## src/rtl/univ_shift_reg.sv

```systemverilog
// -----------------------------------------------------------------------------
// univ_shift_reg
//
// Parametrised universal shift register with hold / shift right / shift left /
// parallel load modes, true and complement outputs, serial taps at both ends
// and a saturating shift counter with a registered done flag.
//
// Parameters:
//   WIDTH      register width in bits (2..64)
//   RESET_VAL  value loaded into q_out while rst_n_in is low
//
// Ports:
//   clk_in       in   1        rising-edge clock
//   rst_n_in     in   1        asynchronous active-low reset
//   en_in        in   1        global enable; 0 freezes all state
//   mode_in      in   2        00 hold, 01 shift right, 10 shift left, 11 load
//   d_in         in   WIDTH    parallel load data
//   ser_msb_in   in   1        bit entering the MSB on shift right
//   ser_lsb_in   in   1        bit entering the LSB on shift left
//   rot_in       in   1        (UNIV_SHREG_ROTATE_EN only) rotate instead of
//                              taking the serial inputs
//   q_out        out  WIDTH    register contents
//   q_comp       out  WIDTH    ~q_out
//   ser_msb_out  out  1        q_out[WIDTH-1]
//   ser_lsb_out  out  1        q_out[0]
//   cnt_out      out  CW       shifts since last load/reset, saturates at WIDTH
//   done_out     out  1        registered flag, high while cnt_out == WIDTH
//
// Optional feature macro: UNIV_SHREG_ROTATE_EN
//   When defined, the rot_in port exists and a shift with rot_in=1 feeds the
//   bit leaving one end back into the other end. Rotates count as shifts.
// -----------------------------------------------------------------------------
module univ_shift_reg #(
    parameter int               WIDTH     = 8,
    parameter logic [WIDTH-1:0] RESET_VAL = {WIDTH{1'b0}}
) (
    input  logic                       clk_in,
    input  logic                       rst_n_in,
    input  logic                       en_in,
    input  logic [1:0]                 mode_in,
    input  logic [WIDTH-1:0]           d_in,
    input  logic                       ser_msb_in,
    input  logic                       ser_lsb_in,
`ifdef UNIV_SHREG_ROTATE_EN
    input  logic                       rot_in,
`endif
    output logic [WIDTH-1:0]           q_out,
    output logic [WIDTH-1:0]           q_comp,
    output logic                       ser_msb_out,
    output logic                       ser_lsb_out,
    output logic [$clog2(WIDTH):0]     cnt_out,
    output logic                       done_out
);

    // Counter is wide enough to hold the value WIDTH itself.
    localparam int              CW      = $clog2(WIDTH) + 1;
    localparam logic [CW-1:0]   CNT_MAX = CW'(WIDTH);

    localparam logic [1:0] MODE_HOLD  = 2'b00;
    localparam logic [1:0] MODE_SHR   = 2'b01;
    localparam logic [1:0] MODE_SHL   = 2'b10;
    localparam logic [1:0] MODE_LOAD  = 2'b11;

    // -------------------------------------------------------------------------
    // State
    // -------------------------------------------------------------------------
    logic [WIDTH-1:0] q_reg;
    logic [WIDTH-1:0] q_next;
    logic [CW-1:0]    cnt_reg;
    logic [CW-1:0]    cnt_next;
    logic             done_reg;
    logic             done_next;

    // -------------------------------------------------------------------------
    // End-fill bits: either the serial inputs or, when rotating, the bit that
    // is leaving the opposite end of the register.
    // -------------------------------------------------------------------------
    logic fill_msb;   // enters bit WIDTH-1 on shift right
    logic fill_lsb;   // enters bit 0 on shift left

`ifdef UNIV_SHREG_ROTATE_EN
    assign fill_msb = rot_in ? q_reg[0]       : ser_msb_in;
    assign fill_lsb = rot_in ? q_reg[WIDTH-1] : ser_lsb_in;
`else
    assign fill_msb = ser_msb_in;
    assign fill_lsb = ser_lsb_in;
`endif

    // -------------------------------------------------------------------------
    // Per-bit next-state selection. Each bit is a 4:1 mux between itself,
    // its upper neighbour, its lower neighbour and the parallel input; the
    // end bits take the fill bits instead of a non-existent neighbour.
    // -------------------------------------------------------------------------
    logic [WIDTH-1:0] from_upper;   // source bit for shift right
    logic [WIDTH-1:0] from_lower;   // source bit for shift left

    genvar gi;
    generate
        for (gi = 0; gi < WIDTH; gi = gi + 1) begin : g_bit
            if (gi == WIDTH - 1) begin : g_top
                assign from_upper[gi] = fill_msb;
            end else begin : g_mid_upper
                assign from_upper[gi] = q_reg[gi+1];
            end

            if (gi == 0) begin : g_bottom
                assign from_lower[gi] = fill_lsb;
            end else begin : g_mid_lower
                assign from_lower[gi] = q_reg[gi-1];
            end

            always_comb begin
                q_next[gi] = q_reg[gi];
                if (en_in) begin
                    case (mode_in)
                        MODE_SHR:  q_next[gi] = from_upper[gi];
                        MODE_SHL:  q_next[gi] = from_lower[gi];
                        MODE_LOAD: q_next[gi] = d_in[gi];
                        default:   q_next[gi] = q_reg[gi];
                    endcase
                end
            end
        end
    endgenerate

    // -------------------------------------------------------------------------
    // Shift counter and done flag. The flag is derived from the next count so
    // it rises on the same edge the count reaches WIDTH.
    // -------------------------------------------------------------------------
    logic is_shift;
    assign is_shift = en_in && ((mode_in == MODE_SHR) || (mode_in == MODE_SHL));

    always_comb begin
        cnt_next = cnt_reg;
        if (en_in && (mode_in == MODE_LOAD)) begin
            cnt_next = '0;
        end else if (is_shift && (cnt_reg != CNT_MAX)) begin
            cnt_next = cnt_reg + 1'b1;
        end
    end

    assign done_next = (cnt_next == CNT_MAX);

    always_ff @(posedge clk_in or negedge rst_n_in) begin
        if (!rst_n_in) begin
            q_reg    <= RESET_VAL;
            cnt_reg  <= '0;
            done_reg <= 1'b0;
        end else begin
            q_reg    <= q_next;
            cnt_reg  <= cnt_next;
            done_reg <= done_next;
        end
    end

    // -------------------------------------------------------------------------
    // Outputs. q_comp and the serial taps are pure functions of q_reg so they
    // can never disagree with q_out.
    // -------------------------------------------------------------------------
    assign q_out       = q_reg;
    assign q_comp      = ~q_reg;
    assign ser_msb_out = q_reg[WIDTH-1];
    assign ser_lsb_out = q_reg[0];
    assign cnt_out     = cnt_reg;
    assign done_out    = done_reg;

endmodule

```

## config.mk

```make
export PLATFORM = asap7
export DESIGN_NAME = univ_shift_reg
export DESIGN_NICKNAME = d
export VERILOG_FILES = /design/src/rtl/univ_shift_reg.sv
export SDC_FILE = /design/constraint.sdc
export NUM_CORES = 1
export LEC_CHECK = 0
export ABC_AREA = 0
export BUFFER_PORTS_ARGS = -buffer_cell BUFx2_ASAP7_75t_R
export CORE_MARGIN = 1.2
export CORE_UTILIZATION = 52
export CORNER = BC
export DETAILED_ROUTE_END_ITERATION = 10
export GPL_ROUTABILITY_DRIVEN = 0
export PLACE_DENSITY = 0.84
export SLEW_MARGIN = 20
export SYNTH_ARGS = -nofsm -noshare
export SYNTH_HDL_FRONTEND = slang
export SYNTH_SLANG_ARGS = --single-unit
export TNS_END_PERCENT = 20
```

## constraint.sdc

```tcl
# times in ps, capacitances in fF
create_clock -name clk_in -period 330 [get_ports clk_in]
set_input_delay 82.5 -clock clk_in [delete_from_list [all_inputs] [get_ports clk_in]]
set_output_delay 82.5 -clock clk_in [all_outputs]
set_load 5 [all_outputs]
```

* After elaboration in Yosys (flattened, before gate mapping) *
Cells that the tools add are included.
Widths: inputs -> output; s select.

storage, ports and cells
  logic and storage cells = 26
  output and inout bits = 23
  flip-flop bits (word level) = 13
  input port bits = 15

cells by class
  bitwise logic cells = 1
  mux-type cells = 10
  equal/unequal tests = 5
  $add $sub $neg = 1
  reduce and logical (&&, ||, !) cells = 6

operator list
  kind                 number
  $pmux 1 s3           8
  $mux 4               2
  $not 8->8            1
  $add 4x1->4 const B  1
  $eq 2x2->1 const B   2
  $eq 4x4->1 const B   1
  $ne 4x4->1 const B   1
  $logic_and 1x1->1    3
  $reduce_bool 3->1    1
  $eq 2x1->1 const B   1
  $reduce_and 2->1     1
  $logic_or 1x1->1     1

* Depth between registers and ports, before layout *
Gate-level depths: netlist of run 1.

  depth after elaboration = 7
  depth in mapped cells = 6
  depth with buffers taken out = 4

* Least setup slack after synthesis of run 1 *
OpenSTA, ideal clock, no wires.

  kind = register -> output
  start point = register q_reg[0], in the netlist q_out[0]
  end point = output q_out[0]
  data required time = 247.5 ps
  arrival = 120.1 ps
  path slack = 127.4 ps
  cell stages (with the launch flop) = 3
  buffers on the path = 1
  cells stage by stage = DFFASRHQNx1 INVx1 BUFx2

RTL lines
  item                    RTL line  RTL
  start, declared         67        logic [WIDTH-1:0] q_reg;
  start signal, assigned  150       q_reg <= q_next;
  end, declared           47        output logic [WIDTH-1:0] q_out,

No word-level cell between the ends.

* Worst setup path in the final report of run 1 *
  start point = register cnt_reg[2], in the netlist cnt_out[2]
  end point = output cnt_out[2]

RTL lines
  item                    RTL line  RTL
  start, declared         69        logic [CW-1:0] cnt_reg;
  start signal, assigned  151       cnt_reg <= cnt_next;
  end, declared           51        output logic [$clog2(WIDTH):0] cnt_out,

No word-level cell between the ends.

==> flow_summary.yaml, run 1 <==
cts:
  clk_pin_slew_worst_paths_ps: 18
  clock_latency_ps: 31
  cts_tree: "built"
  cts-buffers-inserted: 3
  cts_root_buf: "BUFx2"
  cts_buffer_depth: 2
  cts_setup_buffers: 0
  cts_resized: 0
  postCtsHoldBufs: 0
  cts_max_level: 1
  clock-sinks: 13
critical_path:
  critPathCaptureType: "output pin"
  critical_path.max_fanout: 4
  cp-start-kind: "register"
  criticalPathCategory: "register to output pin"
  arrival_ps: 121
  critPathRequiredTime_ps: 248
  ff2ff_setup_slack_ps: 169
  r2r-start: "cnt_out[0]$_DFF_PN0_"
  r2r_cells: 4
  worstReg2RegEnd: "cnt_out[3]$_DFF_PN0_"
die:
  die_w_um: 7.232
  start_util_pct: 55.68
  core_area_um2: 21.81
  ios: 38
  placementRows: 17
  die_area_um2: 52.30
  die_h_um: 7.232
route:
  wl_um: 255
  wl_m3_um: 111
  num_vias: 995
  route.m4.wl_um: 31
  drt_iter0_drc: 44
  wl_per_cell_um: 1.491
  dr.pass1.iters: 2
  via_per_inst: 5.819
  m2Wirelength_um: 98
  final_antenna_net_count: 0
  drcViolationCount: 0
pwr:
  swShare_pct: 43.99
  pwr-share-clk_pct: 14.6
  p_sw_uw: 106.3
  pwr-share-comb_pct: 50.1
  seq_power_share_pct: 35.3
  irDropWorstVdd_mv: 4.984
  power.density_mw_per_mm2: 15060
  p_int_uw: 135.3
  p_leak_nw: 7.257
  power_uw: 241.6
sta:
  fin_crit_ps: 203.8
  fin_skew_ps: 2.037
  maxSlewViolCount: 0
  tightest_slew_ps: 70.45
  slew_headroom_pct: 77.99
  hold_viol: 0
  max_freq_ghz: 4.907
  fin_setup_tns_ps: 0
  hold-worst-slack_ps: 41.34
  setup_viol: 0
  rsz0062_at_grt: "no"
  finalCritPeriodShare_pct: 61.75
logic_synthesis:
  synth_top_area_cell: "DFFASRHQNx1"
  yosys.area.top_type_share_pct: 40.58
  synth_area_um2: 12.15
  synth-compound-area-share_pct: 27.85
  ys_warn_count: 1
  synthSimpleGateAreaFrac_pct: 17.29
  synth_adder_area_share_pct: 0
  synthCells: 91
  ys_top_cells_by_area: "DFFASRHQNx1 41%, AO22x1 6.5%, NAND2x1 6.5%, INVx1 5.8%, AOI22x1 4.8%"
  ys_types: 24
  synthFlopType: "DFFASRHQNx1"
  yosysMostFrequentCell: "INVx1"
  async_flop_share_pct: 100.0
  post_synth.cell_area_avg_um2: 0.1335
  synth_comb_area_leader: "compound AO/OA/AOI/OAI gates"
  yosys.area_share.xor_xnor_pct: 2.641
  ys_ff_latch: 13
  yosysSeqAreaShare_pct: 40.58
  ys_top_cells_by_count: "16 x INVx1, 13 x DFFASRHQNx1, 9 x NAND2x1"
finish:
  filler_cell_count: 131
  multi_input_area_um2: 5.803
  regArea_um2: 4.928
  area_growth_pct: 32.05
  diodes: 0
  drive_above_1_share_pct: 40.15
  nNetsFinal: 153
  final_cells: 171
hold_path:
  whs_path_depth: 1
  hold_path.startpoint: "q_out[7]$_DFFE_PN0P_"
  whs_endpoint: "q_out[7]$_DFFE_PN0P_"
  holdCritPathClass: "register to register"
placed_design:
  hpwl_um: 214.2
  io_buffer_count: 37
  dp.cells: 167
flow_run:
  maxCapViolCount: 0
grt:
  overflow: 0
  grt_max_degree: 17
  grt_pass1_vias: 943
  grt_usage_pct: 6.302
  grt_pass1_wl_um: 414
run_status:
  status: "finished, final reports clean"
-- power groups by stage --
stage | combinational, mW | sequential, mW | clock, mW
3_3_place_gp | 0.121 | 0.0862 | 0
3_5_place_dp | 0.122 | 0.0868 | 0
5_1_grt | 0.127 | 0.0863 | 0.0381
2_1_floorplan | 0.0818 | 0.0942 | 0
4_1_cts | 0.122 | 0.0853 | 0.0357
6_report | 0.121 | 0.0852 | 0.0353
-- registers in the layout (all words and copies together) (netlist names) --
name / flops
done_out: 1
cnt_out: 4
q_out: 8
-- critical path: stages (launching register included) --
cell,delay (ps)
DFFASRHQNx1,53
INVx1,15
BUFx2,22
-- layer usage --
| layer | part of all wire [%] | GRT usage, % | vias up |
|---|---|---|---|
| M1 | - | - | 380 |
| M7 | 0 | 0 | - |
| M4 | 12 | 2.597 | 21 |
| M5 | 5.5 | 2.500 | 0 |
| M3 | 44 | 11.33 | 78 |
| M2 | 38 | 14.71 | 516 |
| M6 | 0 | 0 | 0 |
-- logic make-up after synthesis --
family,Yosys count
simple gates,24
flops,13
compound gates,27
buf+inv,24
xor+xnor,2
other cells,1
-- through the flow --
step                area (um^2)  utilization, %  setup WS (ps)
CTS                       16.04           73.53          126.4
global placement          15.75           72.19          96.91
global route              16.04           73.53          121.8
finish                    16.04           73.53          126.2
floorplan                 12.67               -          127.4
detailed placement        15.75           72.19          95.42
-- layout by cell type (no fill, tap or decap) --
cell	synthesis	layout
AND2x2	5	5
AND3x1	3	3
AO21x1	6	6
AO221x1	1	1
AO22x1	6	6
AO31x2	1	1
AO32x1	2	2
AOI211x1	1	1
AOI21x1	1	1
AOI22x1	4	4
BUFx2	4	41
DFFASRHQNx1	13	13
INVx1	16	16
INVx2	1	1
NAND2x1	9	9
NOR2x1	2	2
OA211x2	3	3
OAI21x1	2	2
OR2x2	2	2
OR3x1	3	3
TIEHIx1	1	13
XNOR2x2	2	2
-- final cells by class --
type | instances | area share, %
Multi-Input combinational cell | 53 | 36.18
Timing Repair Buffer | 37 | 16.82
Clock buffer | 4 | 1.818
Sequential cell | 13 | 30.73
Tie cell | 13 | 3.545
Tap cell | 34 | 6.182
Inverter | 17 | 4.727
-- worst max-delay path by stage --
| stage | from | end | slack (ps) |
|---|---|---|---|
| 2_1_floorplan | q_out[0]$_DFFE_PN0P_ | q_out[0] | 127 |
| 3_3_place_gp | mode_in[0] | cnt_out[3]$_DFF_PN0_ | 97 |
| 3_5_place_dp | mode_in[0] | cnt_out[3]$_DFF_PN0_ | 95 |
| 4_1_cts | q_out[0]$_DFFE_PN0P_ | ser_lsb_out | 126 |
| 5_1_grt | q_out[0]$_DFFE_PN0P_ | q_out[0] | 122 |
| 6_report | cnt_out[2]$_DFF_PN0_ | cnt_out[2] | 126 |
Note: power is estimated with default switching activity, not from simulation.
==> inputs of run 2 (changes only) <==
--- a/config.mk
+++ b/config.mk
@@ -5,14 +5,14 @@
 export SDC_FILE = /design/constraint.sdc
 export NUM_CORES = 1
 export LEC_CHECK = 0
-export ABC_AREA = 0
+export ABC_AREA = 1
 export BUFFER_PORTS_ARGS = -buffer_cell BUFx2_ASAP7_75t_R
 export CORE_MARGIN = 1.2
-export CORE_UTILIZATION = 52
+export CORE_UTILIZATION = 49
 export CORNER = BC
 export DETAILED_ROUTE_END_ITERATION = 10
 export GPL_ROUTABILITY_DRIVEN = 0
-export PLACE_DENSITY = 0.84
+export PLACE_DENSITY = 0.8
 export SLEW_MARGIN = 20
 export SYNTH_ARGS = -nofsm -noshare
 export SYNTH_HDL_FRONTEND = slang
==> constraint.sdc (replaced) <==
# times in ps, capacitances in fF
create_clock -name clk_in -period 200 [get_ports clk_in]
set_input_delay 50 -clock clk_in [delete_from_list [all_inputs] [get_ports clk_in]]
set_output_delay 50 -clock clk_in [all_outputs]
set_load 5 [all_outputs]
==> run 2 against run 1 <==
  * Non-clock buffer count grew 1
  * Synthesized area increased by 0.72%
  * Global-route usage rose by 0.34 points
  * Critical endpoint is now cnt_out[3]
  * Setup slack lost 100 ps
  * Wire length increased by 11%
  * Clock-buffer cell count unchanged
  * Sequential cell count unchanged
  * Die area increased by 4.6%
  * Worst hold slack worse by 22 ps
  * Sequential power up 63%
==> flow_summary.yaml, run 2 <==
sta:
  hold_viol: 0
  hold-worst-slack_ps: 19.40
  fin_skew_ps: 3.059
  max_freq_ghz: 5.694
  slew_headroom_pct: 85.77
  finalCritPeriodShare_pct: 87.81
  fin_crit_ps: 175.6
  tightest_slew_ps: 45.53
  maxSlewViolCount: 0
  rsz0062_at_grt: "no"
  setup_viol: 0
  fin_setup_tns_ps: 0
die:
  placementRows: 17
  core_area_um2: 22.56
  die_h_um: 7.396
  ios: 38
  die_area_um2: 54.70
  start_util_pct: 54.24
  die_w_um: 7.396
critical_path:
  cp-start-kind: "register"
  cp_slowest_stage_delay_ps: 53
  worstReg2RegEnd: "done_out$_DFF_PN0_"
  slowest_stage: "DFFASRHQNx1"
  critPathCaptureType: "output pin"
  criticalPathCategory: "register to output pin"
  critical_path.max_fanout: 3
  critPathRequiredTime_ps: 150
  r2r_cells: 8
  ff2ff_setup_slack_ps: 37
  arrival_ps: 126
  r2r-start: "cnt_out[2]$_DFF_PN0_"
  path_cells: "INVx1 -> BUFx2"
route:
  wl_per_cell_um: 1.632
  num_vias: 971
  wl_um: 284
  via_per_inst: 5.580
  final_antenna_net_count: 0
  dr.pass1.iters: 2
  drcViolationCount: 0
  drt_iter0_drc: 1
logic_synthesis:
  yosys.area.top_type_share_pct: 40.29
  synth_area_um2: 12.23
  ys_top_cells_by_count: "16 x INVx1, 13 x DFFASRHQNx1, 8 x AO21x1, 8 x AO22x1, 8 x OA22x2"
  yosysMostFrequentCell: "INVx1"
  synthFlopType: "DFFASRHQNx1"
  post_synth.cell_area_avg_um2: 0.1374
  ys_ff_latch: 13
  ys_warn_count: 1
  async_flop_share_pct: 100.0
  synthCells: 89
  yosysSeqAreaShare_pct: 40.29
  ys_top_cells_by_area: "DFFASRHQNx1 40%, OA22x2 9.5%, AO22x1 8.6%, AO21x1 5.7%, INVx1 5.7%"
  synth_top_area_cell: "DFFASRHQNx1"
  ys_types: 20
cts:
  cts-buffers-inserted: 3
  cts_resized: 0
  clk_pin_slew_worst_paths_ps: 20
  clock_latency_ps: 32
  cts_tree: "built"
  cts_root_buf: "BUFx2"
  cts_setup_buffers: 0
  clock-sinks: 13
  postCtsHoldBufs: 0
  cts_buffer_depth: 2
  cts_max_level: 1
finish:
  nNetsFinal: 156
  final_cell_mix: "40 x BUFx2, 16 x INVx1, 13 x DFFASRHQNx1, 13 x TIEHIx1"
  area_growth_pct: 37.06
  largest_reg_flops: 8
  diodes: 0
  drive_above_1_share_pct: 43.57
  layout_commonest_cell: "BUFx2"
pwr:
  p_leak_nw: 7.661
  power_uw: 487.4
  power.density_mw_per_mm2: 29070
  irDropWorstVdd_mv: 9.432
grt:
  grt_pass1_vias: 1007
  grt_max_degree: 14
  grt_pass1_wl_um: 436
  grt_usage_pct: 6.640
  overflow: 0
run_status:
  status: "finished, final reports clean"
placed_design:
  io_buffer_count: 37
  hpwl_um: 242.5
hold_path:
  holdCritPathClass: "input pin to asynchronous set/reset pin"
flow_run:
  maxCapViolCount: 0
[run 2: changes by cell type after synthesis, moves of 3 or more]
cell	before	now
AOI21x1	1	4
AOI22x1	4	0
NAND2x1	9	5
NOR2x1	2	7
OA211x2	3	0
OA22x2	0	8
OR3x1	3	0
[run 2: metrics by stage]
stage,setup slack (ps),cell area (um^2),utilization (%),std cells
after global placement,19.17,16.32,72.33,170
final,24.39,16.77,74.34,174
after CTS,23.93,16.77,74.34,174
after detailed placement,15.35,16.32,72.33,170
after floorplan,34.92,12.76,-,101
after global routing,19.73,16.77,74.34,174
[run 2: layout make-up]
| class | count | area [um^2] |
|---|---|---|
| multi-input combinational | 55 | 6.284 |
| fill | 141 | 5.788 |
| sequential | 13 | 4.928 |
| timing repair buffer | 38 | 2.785 |
| tap | 34 | 0.9914 |
| inverter | 17 | 0.7582 |
| tie | 13 | 0.5686 |
| clock buffer | 4 | 0.4520 |
[run 2: cell families after synthesis]
group	synth area share, %
compound gates	29.56
simple gates	17.76
buf+inv	7.986
flops	40.29
xor+xnor	4.052
other cells	0.3576
[run 2: worst max-delay path: cells and delay by family, from the launching register on]
kind / cells / cell delay (ps)
buffers and inverters: 2 / 40
DFF: 1 / 53
[run 2: layer usage]
metal  up-vias  share of wire, %  routed length [um]  track usage [%]
M4          24               9.5                  27            3.030
M5           0               8.1                  23            2.864
M1         382                 -                   -                -
M6           0                 0                   0                0
M2         511                34                  97            12.78
M7           -                 0                   0                0
M3          54                48                 135            13.84
[run 2: power by group]
part | internal [mW] | total (mW) | switching (mW)
combinational | 0.0999 | 0.261 | 0.161
clock | 0.0538 | 0.0876 | 0.0339
sequential | 0.118 | 0.139 | 0.0210
[run 2: how the worst max path moves through the flow]
stage                              start            endpoint  slack (ps)
floorplan           q_out[0]$_DFFE_PN0P_            q_out[0]          35
global placement              mode_in[0]  done_out$_DFF_PN0_          19
detailed placement            mode_in[0]  done_out$_DFF_PN0_          15
CTS                 cnt_out[3]$_DFF_PN0_          cnt_out[3]          24
global route        cnt_out[3]$_DFF_PN0_          cnt_out[3]          20
finish              cnt_out[3]$_DFF_PN0_          cnt_out[3]          24
